The PDK used here is IHP SG13G2 with a modified .lib file: the timing, capacitance and power values were changed, while the .lef, .gds and wire RC files are unchanged. All results below are for the modified .lib, and differ from what the original PDK gives.

$ cat src/rtl/fir_iq_pkg.sv
// rtl/fir_iq_pkg.sv - shared types, default half-coefficient table and requantiser for the I/Q FIR
package fir_iq_pkg;

    typedef enum logic [1:0] {
        IDLE  = 2'd0,
        RUN   = 2'd1,
        FLUSH = 2'd2
    } fsm_t;

    typedef struct packed {
        logic               sat;
        logic signed [31:0] val;
    } sat_res_t;

    // Half table c0..c(NTAPS-1)/2 of the NTAPS=9 channel filter; longer filters pad with zeros.
    function automatic logic signed [7:0] def_half_coef(input int idx);
        case (idx)
            0:       def_half_coef = 8'shF5;
            1:       def_half_coef = 8'shE9;
            2:       def_half_coef = 8'sh1A;
            3:       def_half_coef = 8'sh4B;
            4:       def_half_coef = 8'sh69;
            default: def_half_coef = 8'sh00;
        endcase
    endfunction

    function automatic sat_res_t sat_round(input logic signed [63:0] acc,
                                           input int shift, input int out_w);
        logic signed [63:0] r;
        logic signed [63:0] hi;
        logic signed [63:0] lo;
        sat_res_t           res;
        r   = (acc + (64'sd1 <<< (shift - 1))) >>> shift;
        hi  = (64'sd1 <<< (out_w - 1)) - 64'sd1;
        lo  = -(64'sd1 <<< (out_w - 1));
        res.sat = 1'b0;
        res.val = r[31:0];
        if (r > hi) begin
            res.sat = 1'b1;
            res.val = hi[31:0];
        end else if (r < lo) begin
            res.sat = 1'b1;
            res.val = lo[31:0];
        end
        return res;
    endfunction

endpackage

$ cat src/rtl/fir_sym_chain.sv
// rtl/fir_sym_chain.sv - one channel: shared symmetric multipliers, transposed adder chain, requantiser
module fir_sym_chain
    import fir_iq_pkg::*;
#(
    parameter int IN_W      = 8,
    parameter int COEF_W    = 8,
    parameter int NTAPS     = 9,
    parameter int OUT_SHIFT = 11,
    parameter int OUT_W     = 4
) (
    input  logic                                   i_clk,
    input  logic                                   i_rst_n,
    input  logic                                   i_accept,
    input  logic                                   i_clear,
    input  logic [(NTAPS+1)/2-1:0][COEF_W-1:0]     i_coef,
    input  logic signed [IN_W-1:0]                 i_x,
    output logic signed [OUT_W-1:0]                o_y,
    output logic                                   o_sat
);

    localparam int ACC_W = IN_W + COEF_W + $clog2(NTAPS);
    localparam int NHALF = (NTAPS + 1) / 2;

    logic signed [ACC_W-1:0] w_x_ext;
    logic signed [ACC_W-1:0] w_prod [0:NHALF-1];
    logic signed [ACC_W-1:0] w_tap  [0:NTAPS-1];
    logic signed [ACC_W-1:0] w_acc;
    logic signed [ACC_W-1:0] r_p    [0:NTAPS-2];
    logic signed [OUT_W-1:0] r_y;
    sat_res_t                w_res;
    logic                    w_unused_val;

    assign w_x_ext = ACC_W'(i_x);

    for (genvar j = 0; j < NHALF; j++) begin : g_mul
        assign w_prod[j] = w_x_ext * ACC_W'($signed(i_coef[j]));
    end

    // Mirrored taps reuse the product of their partner instead of a second multiplier.
    for (genvar k = 0; k < NTAPS; k++) begin : g_tap
        if (k < NHALF) begin : g_lo
            assign w_tap[k] = w_prod[k];
        end else begin : g_hi
            assign w_tap[k] = w_prod[NTAPS-1-k];
        end
    end

    assign w_acc        = w_tap[0] + r_p[0];
    assign w_res        = sat_round(64'(w_acc), OUT_SHIFT, OUT_W);
    assign w_unused_val = ^w_res.val[31:OUT_W];

    always_ff @(posedge i_clk or negedge i_rst_n) begin
        if (!i_rst_n) begin
            for (int k = 0; k < NTAPS - 1; k++) r_p[k] <= '0;
            r_y <= '0;
        end else if (i_clear) begin
            for (int k = 0; k < NTAPS - 1; k++) r_p[k] <= '0;
        end else if (i_accept) begin
            for (int k = 0; k < NTAPS - 2; k++) r_p[k] <= w_tap[k+1] + r_p[k+1];
            r_p[NTAPS-2] <= w_tap[NTAPS-1];
            r_y          <= w_res.val[OUT_W-1:0];
        end
    end

    assign o_y   = r_y;
    assign o_sat = w_res.sat;

endmodule

$ cat src/rtl/fir_iq_sym_filter.sv
// rtl/fir_iq_sym_filter.sv - symmetric I/Q channel FIR top: FSM, handshake, sticky overflow
// Optional FIR_COEF_LOAD_EN adds a runtime-writable half-coefficient register file.
module fir_iq_sym_filter
    import fir_iq_pkg::*;
#(
    parameter int IN_W      = 8,
    parameter int COEF_W    = 8,
    parameter int NTAPS     = 9,
    parameter int OUT_SHIFT = 11,
    parameter int OUT_W     = 4
) (
    input  logic                              i_clk,
    input  logic                              i_rst_n,
`ifdef FIR_COEF_LOAD_EN
    input  logic                              i_coef_we,
    input  logic [$clog2((NTAPS+1)/2)-1:0]    i_coef_addr,
    input  logic [COEF_W-1:0]                 i_coef_data,
`endif
    input  logic                              i_sample_valid,
    input  logic signed [IN_W-1:0]            i_I_in,
    input  logic signed [IN_W-1:0]            i_Q_in,
    input  logic                              i_flush,
    input  logic                              i_ovf_clr,
    output logic signed [OUT_W-1:0]           o_I_out,
    output logic signed [OUT_W-1:0]           o_Q_out,
    output logic                              o_valid,
    output logic                              o_overflow,
    output logic                              o_busy
);

    localparam int NHALF = (NTAPS + 1) / 2;

    fsm_t                           r_state;
    fsm_t                           w_next;
    logic                           w_accept;
    logic                           w_clear;
    logic                           w_sat_i;
    logic                           w_sat_q;
    logic                           r_valid;
    logic                           r_overflow;
    logic [NHALF-1:0][COEF_W-1:0]   w_coef;

`ifdef FIR_COEF_LOAD_EN
    logic [NHALF-1:0][COEF_W-1:0]   r_coef;

    always_ff @(posedge i_clk or negedge i_rst_n) begin
        if (!i_rst_n) begin
            for (int j = 0; j < NHALF; j++) r_coef[j] <= COEF_W'(def_half_coef(j));
        end else if (i_coef_we && r_state == IDLE && int'(i_coef_addr) < NHALF) begin
            r_coef[i_coef_addr] <= i_coef_data;
        end
    end

    assign w_coef = r_coef;
`else
    for (genvar j = 0; j < NHALF; j++) begin : g_coef
        assign w_coef[j] = COEF_W'(def_half_coef(j));
    end
`endif

    // Flush outranks a coincident sample; nothing is accepted while flushing.
    assign w_accept = i_sample_valid && !i_flush && (r_state != FLUSH);
    assign w_clear  = i_flush || (r_state == FLUSH);

    always_comb begin
        w_next = r_state;
        case (r_state)
            IDLE:    if (i_flush) w_next = FLUSH;
                     else if (i_sample_valid) w_next = RUN;
            RUN:     if (i_flush) w_next = FLUSH;
            FLUSH:   w_next = i_flush ? FLUSH : IDLE;
            default: w_next = IDLE;
        endcase
    end

    always_ff @(posedge i_clk or negedge i_rst_n) begin
        if (!i_rst_n) begin
            r_state    <= IDLE;
            r_valid    <= 1'b0;
            r_overflow <= 1'b0;
        end else begin
            r_state    <= w_next;
            r_valid    <= w_accept;
            r_overflow <= (w_accept && (w_sat_i || w_sat_q)) || (r_overflow && !i_ovf_clr);
        end
    end

    fir_sym_chain #(
        .IN_W(IN_W), .COEF_W(COEF_W), .NTAPS(NTAPS), .OUT_SHIFT(OUT_SHIFT), .OUT_W(OUT_W)
    ) u_chain_i (
        .i_clk(i_clk), .i_rst_n(i_rst_n), .i_accept(w_accept), .i_clear(w_clear),
        .i_coef(w_coef), .i_x(i_I_in), .o_y(o_I_out), .o_sat(w_sat_i)
    );

    fir_sym_chain #(
        .IN_W(IN_W), .COEF_W(COEF_W), .NTAPS(NTAPS), .OUT_SHIFT(OUT_SHIFT), .OUT_W(OUT_W)
    ) u_chain_q (
        .i_clk(i_clk), .i_rst_n(i_rst_n), .i_accept(w_accept), .i_clear(w_clear),
        .i_coef(w_coef), .i_x(i_Q_in), .o_y(o_Q_out), .o_sat(w_sat_q)
    );

    assign o_valid    = r_valid;
    assign o_overflow = r_overflow;
    assign o_busy     = (r_state == FLUSH);

endmodule
$ cat config.mk
export PLATFORM = ihp-sg13g2
export DESIGN_NAME = fir_iq_sym_filter
export DESIGN_NICKNAME = d
export VERILOG_FILES = /design/src/rtl/fir_iq_pkg.sv /design/src/rtl/fir_sym_chain.sv /design/src/rtl/fir_iq_sym_filter.sv
export SDC_FILE = /design/constraint.sdc
export NUM_CORES = 2
export LEC_CHECK = 0
export BUFFER_PORTS_ARGS = -buffer_cell sg13g2_buf_2
export CAP_MARGIN = 20
export CORE_MARGIN = 22
export CORE_UTILIZATION = 60
export DETAILED_ROUTE_END_ITERATION = 10
export GPL_TIMING_DRIVEN = 0
export LIB_FILES = /design/modified/sg13g2_stdcell_typ_1p20V_25C.lib
export PLACE_DENSITY_LB_ADDON = 0.15
export SLEW_MARGIN = 5
export SYNTH_ARGS = -nofsm -noshare
export SYNTH_HDL_FRONTEND = slang
export SYNTH_SLANG_ARGS = --single-unit
$ cat constraint.sdc
create_clock -name i_clk -period 7.4 [get_ports i_clk]
set_input_delay 1.11 -clock i_clk [delete_from_list [all_inputs] [get_ports i_clk]]
set_output_delay 1.11 -clock i_clk [all_outputs]
set_load 0.05 [all_outputs]
$ cat ihp-sg13g2_excerpts/config.mk
# Some lines of ihp-sg13g2/config.mk
# A value set with ?= is a default, which the design's own settings replace.
export DONT_USE_CELLS += \
sg13g2_lgcp_1 \
sg13g2_sighold \
sg13g2_slgcp_1 \
sg13g2_dfrbp_2
export IO_PLACER_V ?= Metal2
export IO_PLACER_H ?= Metal3
export MIN_ROUTING_LAYER    ?= Metal2
export MAX_ROUTING_LAYER    ?= Metal5
$ cat ihp-sg13g2_excerpts/tech.lef
# Some lines of ihp-sg13g2/lef/sg13g2_tech.lef
LAYER Metal2
  TYPE ROUTING ;
  DIRECTION VERTICAL ;
  PITCH 0.48 ;
  WIDTH 0.20 ;
END Metal2
LAYER Metal3
  TYPE ROUTING ;
  DIRECTION HORIZONTAL ;
  PITCH 0.42 ;
  WIDTH 0.20 ;
END Metal3
LAYER Metal4
  TYPE ROUTING ;
  DIRECTION VERTICAL ;
  PITCH 0.48 ;
  WIDTH 0.20 ;
END Metal4
LAYER Metal5
  TYPE ROUTING ;
  DIRECTION HORIZONTAL ;
  PITCH 0.42 ;
  WIDTH 0.20 ;
END Metal5
# Some lines of ihp-sg13g2/lef/sg13g2_stdcell.lef
SITE CoreSite
  CLASS CORE ;
  SIZE 0.48 BY 3.78 ;
END CoreSite
$ cat ihp-sg13g2_excerpts/setRC.tcl
# Some lines of ihp-sg13g2/setRC.tcl
# kohm/um and pF/um, for estimates until the routed wires are extracted.
set_layer_rc -layer Metal2 -resistance 2.53519E-03 -capacitance 1.69121E-04
set_layer_rc -layer Metal3 -resistance 1.54329E-03 -capacitance 1.82832E-04
set_layer_rc -layer Metal4 -resistance 6.31424E-04 -capacitance 1.66454E-04
set_layer_rc -layer Metal5 -resistance 6.84051E-04 -capacitance 8.57431E-05
set_wire_rc -signal -resistance 2.07259E-03 -capacitance 1.73072E-04
set_wire_rc -clock -resistance 2.48603E-03 -capacitance 1.44812E-04
$ cat ihp-sg13g2_excerpts/modified/cells.lib
/* modified .lib: these are not the original PDK's values */
/* An excerpt, not the whole library; the values are the modified ones that the flow read. Cells:
   for some kinds of gate, the type with the most total area after synthesis. It also covers part of
   the worst setup path after layout. Delay tables are given for some arcs of that path, cut to the
   rows and columns near its slews and loads. Of an arc's conditions, only those that set its delay
   on the path are kept. The other tables are samples, cut to their first index points. Other cells,
   attributes and tables are omitted. */
/* /design/modified/sg13g2_stdcell_typ_1p20V_25C.lib (modified) */
library (sg13g2_stdcell_typ_1p20V_25C) {
  delay_model : table_lookup;
  capacitive_load_unit (1,pf);
  leakage_power_unit : "1pW";
  time_unit : "1ns";
  voltage_unit : "1V";
  input_threshold_pct_fall : 50;
  input_threshold_pct_rise : 50;
  nom_voltage : 1.2;
  output_threshold_pct_fall : 50;
  output_threshold_pct_rise : 50;
  slew_lower_threshold_pct_fall : 20;
  slew_lower_threshold_pct_rise : 20;
  slew_upper_threshold_pct_fall : 80;
  slew_upper_threshold_pct_rise : 80;
  power_lut_template (POWER_7x7ds1) {
    variable_1 : input_transition_time;
    variable_2 : total_output_net_capacitance;
  }
  lu_table_template (TIMING_DELAY_7x7ds1) {
    variable_1 : input_net_transition;
    variable_2 : total_output_net_capacitance;
  }
  power_lut_template (passive_POWER_7x1ds1) {
    variable_1 : input_transition_time;
  }
  cell (sg13g2_a221oi_1) {
    area : 14.5152;
    pin (Y) {
      direction : "output";
      function : "!((A1*A2)+(B1*B2)+C1)";
      timing () {
        related_pin : "A2";
        timing_sense : negative_unate;
        timing_type : combinational;
        when : "(A1 * B1 * !B2 * !C1)";
        cell_rise (TIMING_DELAY_7x7ds1) {
          index_1 ("0.174, 0.3294, 0.6408");
          index_2 ("0.001, 0.0234, 0.039");
          values ( \
            "0.28976, 0.63821, 0.873601", \
            "0.342388, 0.710572, 0.94872", \
            "0.41284, 0.83213, 1.08389" \
          );
        }
      }
    }
    pin (A1) {
      direction : "input";
      capacitance : 0.00252157;
    }
    pin (A2) {
      direction : "input";
      capacitance : 0.0025521;
    }
    pin (B1) {
      direction : "input";
      capacitance : 0.00248585;
    }
    pin (B2) {
      direction : "input";
      capacitance : 0.0025675;
    }
    pin (C1) {
      direction : "input";
      capacitance : 0.00242752;
    }
  }
  cell (sg13g2_a22oi_1) {
    area : 10.8486;
    cell_leakage_power : 134.699;
    pin (Y) {
      direction : "output";
      function : "!((A1*A2)+(B1*B2))";
      internal_power () {
        related_pin : "B2";
        rise_power (POWER_7x7ds1) {
          index_1 ("0.0186, 0.0966");
          index_2 ("0.001, 0.0234, 0.039");
          values ( \
            "0.00171835, 0.00188061, 0.00187278", \
            "0.00154251, 0.00173046, 0.00177058" \
          );
        }
      }
    }
    pin (A1) {
      direction : "input";
      capacitance : 0.00263807;
    }
    pin (A2) {
      direction : "input";
      capacitance : 0.00263134;
    }
    pin (B1) {
      direction : "input";
      capacitance : 0.00258219;
    }
    pin (B2) {
      direction : "input";
      capacitance : 0.00256308;
    }
  }
  cell (sg13g2_and2_1) {
    area : 9.072;
    cell_leakage_power : 88.0704;
    pin (X) {
      direction : "output";
      function : "(A*B)";
      timing () {
        related_pin : "A";
        timing_sense : positive_unate;
        timing_type : combinational;
        cell_rise (TIMING_DELAY_7x7ds1) {
          index_1 ("0.0186, 0.0966, 0.174");
          index_2 ("0.001, 0.0234, 0.039");
          values ( \
            "0.103424, 0.210728, 0.278905", \
            "0.15364, 0.262462, 0.33052", \
            "0.186593, 0.296704, 0.365115" \
          );
        }
      }
    }
    pin (A) {
      direction : "input";
      capacitance : 0.00302565;
    }
    pin (B) {
      direction : "input";
      capacitance : 0.00301798;
    }
  }
  cell (sg13g2_buf_1) {
    area : 7.2576;
    cell_leakage_power : 56.2617;
    pin (X) {
      direction : "output";
      function : "A";
    }
    pin (A) {
      direction : "input";
      capacitance : 0.002535;
    }
  }
  cell (sg13g2_buf_8) {
    area : 23.5872;
    pin (X) {
      direction : "output";
      function : "A";
      timing () {
        related_pin : "A";
        timing_sense : positive_unate;
        timing_type : combinational;
        cell_fall (TIMING_DELAY_7x7ds1) {
          index_1 ("0.0186, 0.0966, 0.174");
          index_2 ("0.001, 0.1872");
          values ( \
            "0.06178, 0.126012", \
            "0.098194, 0.163612", \
            "0.122438, 0.189977" \
          );
        }
      }
    }
    pin (A) {
      direction : "input";
      capacitance : 0.00959367;
    }
  }
  cell (sg13g2_dfrbpq_1) {
    area : 48.9888;
    cell_leakage_power : 224.627;
    pin (Q) {
      direction : "output";
      function : "IQ";
      timing () {
        related_pin : "CLK";
        timing_sense : non_unate;
        timing_type : rising_edge;
        cell_rise (TIMING_DELAY_7x7ds1) {
          index_1 ("0.0186, 0.0966, 0.174");
          index_2 ("0.001, 0.0234, 0.039");
          values ( \
            "0.254789, 0.361136, 0.431741", \
            "0.316029, 0.423314, 0.494108", \
            "0.35787, 0.464957, 0.535734" \
          );
        }
      }
    }
    pin (CLK) {
      direction : "input";
      capacitance : 0.0034344;
      internal_power () {
        rise_power (passive_POWER_7x1ds1) {
          index_1 ("0.0186, 0.0966");
          values ( \
            "0.0058548, 0.00565007" \
          );
        }
      }
    }
    pin (D) {
      direction : "input";
      capacitance : 0.00176033;
    }
    pin (RESET_B) {
      direction : "input";
      capacitance : 0.00630746;
    }
    ff (IQ,IQN) {
      clear : "RESET_B'";
      clocked_on : "CLK";
      next_state : "D";
    }
  }
  cell (sg13g2_inv_1) {
    area : 5.4432;
    cell_leakage_power : 59.853;
    pin (Y) {
      direction : "output";
      function : "!(A)";
      timing () {
        related_pin : "A";
        timing_sense : negative_unate;
        timing_type : combinational;
        cell_rise (TIMING_DELAY_7x7ds1) {
          index_1 ("0.0186, 0.0966, 0.174");
          index_2 ("0.001, 0.0234");
          values ( \
            "0.0252946, 0.104423", \
            "0.0489951, 0.156676", \
            "0.0608349, 0.198067" \
          );
        }
      }
    }
    pin (A) {
      direction : "input";
      capacitance : 0.0025807;
    }
  }
  cell (sg13g2_mux2_1) {
    area : 18.144;
    cell_leakage_power : 123.169;
    pin (X) {
      direction : "output";
      function : "(!S*A0)+(S*A1)";
      timing () {
        related_pin : "A0";
        timing_sense : positive_unate;
        timing_type : combinational;
        cell_rise (TIMING_DELAY_7x7ds1) {
          index_1 ("0.0186, 0.0966");
          index_2 ("0.001, 0.0234");
          values ( \
            "0.116644, 0.220909", \
            "0.169077, 0.273834" \
          );
        }
      }
    }
    pin (A0) {
      direction : "input";
      capacitance : 0.00283616;
    }
    pin (A1) {
      direction : "input";
      capacitance : 0.0029423;
    }
    pin (S) {
      direction : "input";
      capacitance : 0.00515132;
    }
  }
  cell (sg13g2_nand2_1) {
    area : 7.2576;
    cell_leakage_power : 44.6851;
    pin (Y) {
      direction : "output";
      function : "!(A*B)";
    }
    pin (A) {
      direction : "input";
      capacitance : 0.00300137;
    }
    pin (B) {
      direction : "input";
      capacitance : 0.00309724;
    }
  }
  cell (sg13g2_nand3b_1) {
    area : 12.7008;
    pin (Y) {
      direction : "output";
      function : "!(!A_N*B*C)";
      timing () {
        related_pin : "C";
        timing_sense : negative_unate;
        timing_type : combinational;
        cell_fall (TIMING_DELAY_7x7ds1) {
          index_1 ("0.0966, 0.174, 0.3294");
          index_2 ("0.001, 0.0234, 0.039");
          values ( \
            "0.14999, 0.399434, 0.564372", \
            "0.179397, 0.445329, 0.612415", \
            "0.220444, 0.52426, 0.700832" \
          );
        }
      }
    }
    pin (A_N) {
      direction : "input";
      capacitance : 0.00231146;
    }
    pin (B) {
      direction : "input";
      capacitance : 0.00309201;
    }
    pin (C) {
      direction : "input";
      capacitance : 0.00310943;
    }
  }
  cell (sg13g2_nor2_1) {
    area : 7.2576;
    cell_leakage_power : 47.2664;
    pin (Y) {
      direction : "output";
      function : "!(A+B)";
    }
    pin (A) {
      direction : "input";
      capacitance : 0.00361841;
    }
    pin (B) {
      direction : "input";
      capacitance : 0.00347368;
    }
  }
  cell (sg13g2_nor3_2) {
    area : 16.3296;
    pin (Y) {
      direction : "output";
      function : "!(A+B+C)";
      timing () {
        related_pin : "B";
        timing_sense : negative_unate;
        timing_type : combinational;
        cell_rise (TIMING_DELAY_7x7ds1) {
          index_1 ("0.0186, 0.0966, 0.174");
          index_2 ("0.001, 0.0468, 0.078");
          values ( \
            "0.116456, 0.484911, 0.731961", \
            "0.160638, 0.537278, 0.785304", \
            "0.186849, 0.584415, 0.832914" \
          );
        }
      }
    }
    pin (A) {
      direction : "input";
      capacitance : 0.00685403;
    }
    pin (B) {
      direction : "input";
      capacitance : 0.00684464;
    }
    pin (C) {
      direction : "input";
      capacitance : 0.0066305;
    }
  }
  cell (sg13g2_nor4_2) {
    area : 21.7728;
    pin (Y) {
      direction : "output";
      function : "!(A+B+C+D)";
      timing () {
        related_pin : "B";
        timing_sense : negative_unate;
        timing_type : combinational;
        cell_fall (TIMING_DELAY_7x7ds1) {
          index_1 ("0.3294, 0.6408");
          index_2 ("0.001, 0.0468");
          values ( \
            "0.189068, 0.403733", \
            "0.250742, 0.552388" \
          );
        }
      }
    }
    pin (A) {
      direction : "input";
      capacitance : 0.00685307;
    }
    pin (B) {
      direction : "input";
      capacitance : 0.00680342;
    }
    pin (C) {
      direction : "input";
      capacitance : 0.00674975;
    }
    pin (D) {
      direction : "input";
      capacitance : 0.00658542;
    }
  }
  cell (sg13g2_o21ai_1) {
    area : 9.072;
    cell_leakage_power : 103.845;
    pin (Y) {
      direction : "output";
      function : "!((A1+A2)*B1)";
      timing () {
        related_pin : "A2";
        timing_sense : negative_unate;
        timing_type : combinational;
        cell_rise (TIMING_DELAY_7x7ds1) {
          index_1 ("0.0966, 0.174, 0.3294");
          index_2 ("0.001, 0.0234");
          values ( \
            "0.12833, 0.367908", \
            "0.158471, 0.418721", \
            "0.201956, 0.513178" \
          );
        }
      }
    }
    pin (A1) {
      direction : "input";
      capacitance : 0.00414701;
    }
    pin (A2) {
      direction : "input";
      capacitance : 0.00410894;
    }
    pin (B1) {
      direction : "input";
      capacitance : 0.00394784;
    }
  }
  cell (sg13g2_or2_1) {
    area : 9.072;
    cell_leakage_power : 90.767;
    pin (X) {
      direction : "output";
      function : "(A+B)";
      timing () {
        related_pin : "A";
        timing_sense : positive_unate;
        timing_type : combinational;
        cell_rise (TIMING_DELAY_7x7ds1) {
          index_1 ("0.0186, 0.0966");
          index_2 ("0.001, 0.0234, 0.039");
          values ( \
            "0.0963871, 0.209203, 0.283474", \
            "0.159937, 0.273648, 0.348009" \
          );
        }
      }
    }
    pin (A) {
      direction : "input";
      capacitance : 0.00199969;
    }
    pin (B) {
      direction : "input";
      capacitance : 0.00186067;
    }
  }
  cell (sg13g2_xnor2_1) {
    area : 14.5152;
    cell_leakage_power : 130.494;
    pin (Y) {
      direction : "output";
      function : "!(A^B)";
      timing () {
        related_pin : "A";
        timing_sense : non_unate;
        timing_type : combinational;
        cell_rise (TIMING_DELAY_7x7ds1) {
          index_1 ("0.0186, 0.0966, 0.174");
          index_2 ("0.001, 0.0234, 0.039");
          values ( \
            "0.0543961, 0.186415, 0.276347", \
            "0.0819378, 0.218583, 0.308879", \
            "0.0990472, 0.246367, 0.337443" \
          );
        }
      }
      internal_power () {
        related_pin : "B";
        rise_power (POWER_7x7ds1) {
          index_1 ("0.0186, 0.0966");
          index_2 ("0.001, 0.0234");
          values ( \
            "0.0058069, 0.00578277", \
            "0.00556075, 0.00567584" \
          );
        }
      }
    }
    pin (A) {
      direction : "input";
      capacitance : 0.00562179;
    }
    pin (B) {
      direction : "input";
      capacitance : 0.00508831;
    }
  }
}
(results with the modified .lib)
# [Use of the excerpt's cells after synthesis]
[synth_cells_by_type] lib_cell="dfrbpq_1" count=304 total_area_um2=14892.6
[synth_cells_by_type] lib_cell="xnor2_1" count=447 total_area_um2=6488.3
[synth_cells_by_type] lib_cell="a22oi_1" count=331 total_area_um2=3590.9
[synth_cells_by_type] lib_cell="o21ai_1" count=392 total_area_um2=3556.2
[synth_cells_by_type] lib_cell="buf_1" count=465 total_area_um2=3374.8
[synth_cells_by_type] lib_cell="nand2_1" count=370 total_area_um2=2685.3
[synth_cells_by_type] lib_cell="nor2_1" count=312 total_area_um2=2264.4
[synth_cells_by_type] lib_cell="inv_1" count=353 total_area_um2=1921.4
[synth_cells_by_type] lib_cell="a221oi_1" count=121 total_area_um2=1756.3
[synth_cells_by_type] lib_cell="mux2_1" count=78 total_area_um2=1415.2
[synth_cells_by_type] lib_cell="and2_1" count=118 total_area_um2=1070.5
[synth_cells_by_type] lib_cell="buf_8" count=41 total_area_um2=967.1
[synth_cells_by_type] lib_cell="or2_1" count=88 total_area_um2=798.3
[synth_cells_by_type] lib_cell="nor4_2" count=16 total_area_um2=348.4
[synth_cells_by_type] lib_cell="nand3b_1" count=24 total_area_um2=304.8
[synth_cells_by_type] lib_cell="nor3_2" count=15 total_area_um2=244.9
[synth_cells_by_type] lib_cell="types not in the excerpt (23)" count=1396 total_area_um2=15224.6
[synth_cells_by_type] lib_cell="all cells" count=4871 total_area_um2=60904.2

# [Slew, load and delay along the final worst setup path]
# With extracted wires. A load is pins plus wire; the timer also models wire resistance, so a delay can differ from the table's value at that load.
[layout_path_start] kind="in2reg" input_arrival_ns=1.1100
[layout_path_arcs] lib_cell="buf_8" pins="A to X" edges="fall to fall" input_wire_delay_ns=0.0001 input_slew_ns=0.0003 load_cap_pF=0.0180 cell_delay_ns=0.0590
[layout_path_arcs] lib_cell="buf_2" pins="A to X" edges="fall to fall" input_wire_delay_ns=0.0002 input_slew_ns=0.0210 load_cap_pF=0.0543 cell_delay_ns=0.1292
[layout_path_arcs] lib_cell="buf_8" pins="A to X" edges="fall to fall" input_wire_delay_ns=0.0007 input_slew_ns=0.0900 load_cap_pF=0.0264 cell_delay_ns=0.1039
[layout_path_arcs] lib_cell="buf_2" pins="A to X" edges="fall to fall" input_wire_delay_ns=0.0002 input_slew_ns=0.0267 load_cap_pF=0.0466 cell_delay_ns=0.1232
[layout_path_arcs] lib_cell="buf_8" pins="A to X" edges="fall to fall" input_wire_delay_ns=0.0004 input_slew_ns=0.0792 load_cap_pF=0.0210 cell_delay_ns=0.0970
[layout_path_arcs] lib_cell="buf_2" pins="A to X" edges="fall to fall" input_wire_delay_ns=0.0002 input_slew_ns=0.0247 load_cap_pF=0.0578 cell_delay_ns=0.1340
[layout_path_arcs] lib_cell="buf_4" pins="A to X" edges="fall to fall" input_wire_delay_ns=0.0008 input_slew_ns=0.0949 load_cap_pF=0.0332 cell_delay_ns=0.1191
[layout_path_arcs] lib_cell="buf_2" pins="A to X" edges="fall to fall" input_wire_delay_ns=0.0002 input_slew_ns=0.0398 load_cap_pF=0.0688 cell_delay_ns=0.1536
[layout_path_arcs] lib_cell="buf_8" pins="A to X" edges="fall to fall" input_wire_delay_ns=0.0004 input_slew_ns=0.1115 load_cap_pF=0.0336 cell_delay_ns=0.1141
[layout_path_arcs] lib_cell="buf_2" pins="A to X" edges="fall to fall" input_wire_delay_ns=0.0003 input_slew_ns=0.0298 load_cap_pF=0.0696 cell_delay_ns=0.1497
[layout_path_arcs] lib_cell="buf_8" pins="A to X" edges="fall to fall" input_wire_delay_ns=0.0005 input_slew_ns=0.1125 load_cap_pF=0.0334 cell_delay_ns=0.1143
[layout_path_arcs] lib_cell="buf_2" pins="A to X" edges="fall to fall" input_wire_delay_ns=0.0005 input_slew_ns=0.0299 load_cap_pF=0.0698 cell_delay_ns=0.1485
[layout_path_arcs] lib_cell="[7 not listed]"
[layout_path_arcs] lib_cell="a221oi_1" pins="A2 to Y" edges="fall to rise" input_wire_delay_ns=0.0001 input_slew_ns=0.2173 load_cap_pF=0.0152 cell_delay_ns=0.5294
[layout_path_arcs] lib_cell="buf_2" pins="A to X" edges="rise to rise" input_wire_delay_ns=0.0004 input_slew_ns=0.4337 load_cap_pF=0.0141 cell_delay_ns=0.1880
[layout_path_arcs] lib_cell="buf_2" pins="A to X" edges="rise to rise" input_wire_delay_ns=0.0001 input_slew_ns=0.0528 load_cap_pF=0.0146 cell_delay_ns=0.0915
[layout_path_arcs] lib_cell="o21ai_1" pins="A1 to Y" edges="rise to fall" input_wire_delay_ns=0.0002 input_slew_ns=0.0404 load_cap_pF=0.0047 cell_delay_ns=0.1020
[layout_path_arcs] lib_cell="buf_4" pins="A to X" edges="fall to fall" input_wire_delay_ns=0.0000 input_slew_ns=0.0735 load_cap_pF=0.0348 cell_delay_ns=0.1097
[layout_path_arcs] lib_cell="nor3_2" pins="B to Y" edges="fall to rise" input_wire_delay_ns=0.0010 input_slew_ns=0.0405 load_cap_pF=0.0266 cell_delay_ns=0.3359
[layout_path_arcs] lib_cell="nor4_2" pins="B to Y" edges="rise to fall" input_wire_delay_ns=0.0005 input_slew_ns=0.3644 load_cap_pF=0.0084 cell_delay_ns=0.2324
[layout_path_arcs] lib_cell="nor4_2" pins="C to Y" edges="fall to rise" input_wire_delay_ns=0.0001 input_slew_ns=0.1599 load_cap_pF=0.0125 cell_delay_ns=0.3592
[layout_path_arcs] lib_cell="nand3_1" pins="C to Y" edges="rise to fall" input_wire_delay_ns=0.0002 input_slew_ns=0.3157 load_cap_pF=0.0045 cell_delay_ns=0.2598
[layout_path_arcs] lib_cell="o21ai_1" pins="A2 to Y" edges="fall to rise" input_wire_delay_ns=0.0000 input_slew_ns=0.1558 load_cap_pF=0.0091 cell_delay_ns=0.2439
[layout_path_arcs] lib_cell="nand3b_1" pins="C to Y" edges="rise to fall" input_wire_delay_ns=0.0001 input_slew_ns=0.1997 load_cap_pF=0.0283 cell_delay_ns=0.5105
[layout_path_arcs] lib_cell="a21o_1" pins="A2 to X" edges="fall to fall" input_wire_delay_ns=0.0013 input_slew_ns=0.4540 load_cap_pF=0.0024 cell_delay_ns=0.3558
[layout_capture] t_arrival_ns=7.3525 required_ns=7.4779 slack_ns=0.1254

(results with the modified .lib)
==> metrics <==
Mapped Cells=4,871; Yosys warnings=1; via/cell ratio=7.08; Tcrit/Tclk final=98.3%; post-DP HPWL=139,000 um; sw power=2.22 mW; routed vias=37,400; FILL cells=5,437; leakage=1310 nW; Crit path top cell by count=buf_2; CP Launch Type=input pin; crit-path max FO=8; Multi-input gate area=0.0377 mm2; Yosys cell types=39; largest net degree at the start of global routing=9; port buffer count=15; Worst EP arrival=7.35 ns; initial drt markers=3,864; design area=0.0663 mm2; Slowest-stage cell, CP=a221oi_1; Main synth FF type=dfrbpq_1; Area growth syn-to-layout=8.88%; Nets=5,302; Top-Level Pins=32; Syn Area/Cell=12.5 um2; num tapcells=0; Final Hold Fails=0; Reg area=0.0149 mm2; status=completed; H-tree levels=3; Synth top cells by count=buf_1 (465), xnor2_1 (447), o21ai_1 (392); WP data required=7.48 ns; Die Span Y=363 um; sequential fraction of the synthesis area=24.5%; Metal4 routed wirelength=24,500 um; Routed WL=172,000 um; CTS Buffer Depth=3; Inserted Clock Buffers=47; Placed Area=0.0633 mm2; post-route Metal2 wirelength=73,900 um; Die X-Extent=363 um; total power after layout=5.00 mW; core area=0.101 mm2; worst hold slack=0.499 ns; FMAX=137 MHz; CTS tree=done; sw frac=44.4%; Hold-fix buffers, CTS=0; max-fanout violation count=0; Synth top area share=24.5%; clk sinks=304; die area=0.132 mm2; CP peak stage delay=0.53 ns; ANT nets after route=0; later-pin clock latency in the skew report=0.29 ns; final total negative setup slack=0 ns; row cnt=84; fin util=65.6%; element type at the critical path end=flip-flop; worst-margin pin slew=0.791 ns; total track usage=16.5%; Root Buffer Master=buf_16; first-pass GRT wire length=252,000 um; Metal3 wire len=70,800 um; PD cells=75.4 mW/mm2; Syn Nets=4,892; slew margin rel.=68.4%; share of cells above drive strength 1=9.13%; crit path kind=input pin to flip-flop; clock skew=0.0137 ns; DRC errors left=0; worst vdd ir=2.18 mV; synth top area cells=dfrbpq_1 (24%), xnor2_1 (11%), a22oi_1 (5.9%); synthesized cell area=0.0609 mm2; clock power share=26.7%; ANT cells=0; vias in the first global route=34,200; total gr overflow=0; Worst-path clk slew=0.03 ns; most common cell in the netlist=buf_1; register bit total from synthesis=304; MaxCap Viol Count=0; RePlAce Congestion=0.637; Max Slew Vio Count=0; combinational power share=45.5%; unrepaired setup endpoints after global routing=true; Pint=2.78 mW; Starting Density=60.3%; HP Class=flip-flop to flip-flop; initial antenna violation count=1; # setup viols final=0; Wirelength per Cell=32.5 um; fin crit period=7.27 ns; sequential cell fraction of total power=27.8%; TritonRoute pass-1 iters=5; Yosys top cell by area=dfrbpq_1
kinds of logic (layout without fill, tap and decap cells):
logic type,Yosys count,in the layout,synth area share [%]
AO/OA/AOI/OAI,1220,1220,21.0
buffers and inverters,1036,1446,13.8
AND/OR/NAND/NOR,1659,1659,24.7
multiplexers,78,78,2.32
XOR/XNOR,574,574,13.7
flip-flops,304,304,24.5
worst paths after layout:
| kind | start | to | slack, ns | depth (start not counted) |
|---|---|---|---|---|
| max in group asynchronous | i_rst_n | u_chain_i.r_p[89]$_DFFE_PN0P_ | 4.92 | 6 |
| min reg2reg | r_state[1]$_DFFE_PN0P_ | r_state[0]$_DFFE_PN0P_ | 0.50 | 1 |
| max | i_Q_in[1] | o_overflow$_DFF_PN0_ | 0.13 | 31 |
| max reg2reg | u_chain_q.r_p[141]$_DFFE_PN0P_ | o_overflow$_DFF_PN0_ | 1.62 | 19 |
| min | r_state[1]$_DFFE_PN0P_ | r_state[0]$_DFFE_PN0P_ | 0.50 | 1 |
| min in group asynchronous | i_rst_n | u_chain_q.r_p[88]$_DFFE_PN0P_ | 1.59 | 3 |
metrics by stage:
step	cells	setup slack [ns]
global route	5281	-0.0627
floorplan	4871	1.89
global placement	4886	-0.0388
CTS	5261	-0.0187
detailed placement	5195	-1.47
finish	5281	0.125
area by class of cell:
class / instances / area share [%]
multi-input combinational: 3531 / 56.9
sequential: 304 / 22.5
buffer: 679 / 9.82
timing repair buffer: 361 / 4.57
clock buffer: 49 / 3.35
inverter: 357 / 2.95
power groups by stage:
stage	Combinational, mW	Sequential, mW	Clock [mW]
after floorplan	1.54	1.40	0
after global placement	2.08	1.41	0
after detailed placement	2.18	1.40	0
after CTS	2.21	1.39	1.33
after global routing	2.49	1.40	1.40
final	2.28	1.39	1.34
flip-flops by register name (all words and copies together), names as in the netlist:
signal         count
r_state            2
o_valid            1
u_chain_q.o_y      4
u_chain_i.r_p    146
u_chain_i.o_y      4
u_chain_q.r_p    146
o_overflow         1
what timing repair did:
item                       4_1_cts  5_1_grt
pin swaps                       21       36
resized for setup               46       90
setup endpoints to repair       20       52
setup buffers                   17       20
metal layers:
layer	share of wire (%)	vias to the layer above	track usage (%)
Metal2	43	17000	39.3
Metal5	1.5	-	0.318
Metal1	-	17400	-
Metal4	14	270	3.61
Metal3	41	2671	24.6
worst max-delay path: cells and delay by family:
kind | cells | cell delay [ns]
xor gates and xnor gates | 1 | 0.14
AOI/OAI and AO/OA | 6 | 1.98
buffers and inverters | 17 | 2.08
and+or+nand+nor | 7 | 2.01
placed cells by master (no fill, tap or decap), types with 2 or more instances in the layout:
cell type / netlist / layout
buf_1: 465 / 723
xnor2_1: 447 / 447
o21ai_1: 392 / 392
nand2_1: 370 / 369
inv_1: 353 / 353
a22oi_1: 331 / 331
nor2_1: 312 / 309
dfrbpq_1: 304 / 304
a21oi_1: 259 / 253
buf_2: 109 / 177
nand3_1: 157 / 157
xor2_1: 127 / 127
a221oi_1: 121 / 121
and2_1: 118 / 118
nor3_1: 112 / 104
a21o_1: 102 / 102
nand2b_1: 95 / 95
or2_1: 88 / 88
buf_4: 57 / 84
mux2_1: 78 / 78
nor2b_1: 74 / 73
nand4_1: 65 / 65
buf_16: 7 / 56
buf_8: 41 / 49
and3_1: 48 / 47
or3_1: 42 / 42
nor4_1: 33 / 32
nor2_2: 24 / 27
and4_1: 25 / 25
nand3b_1: 24 / 24
nor3_2: 15 / 23
a21oi_2: 15 / 21
or4_1: 20 / 20
nor4_2: 16 / 17
nor2b_2: 10 / 11
nand2_2: 9 / 10
inv_2: 3 / 3
nand2b_2: 2 / 2
(Power assumes the default switching activity.)
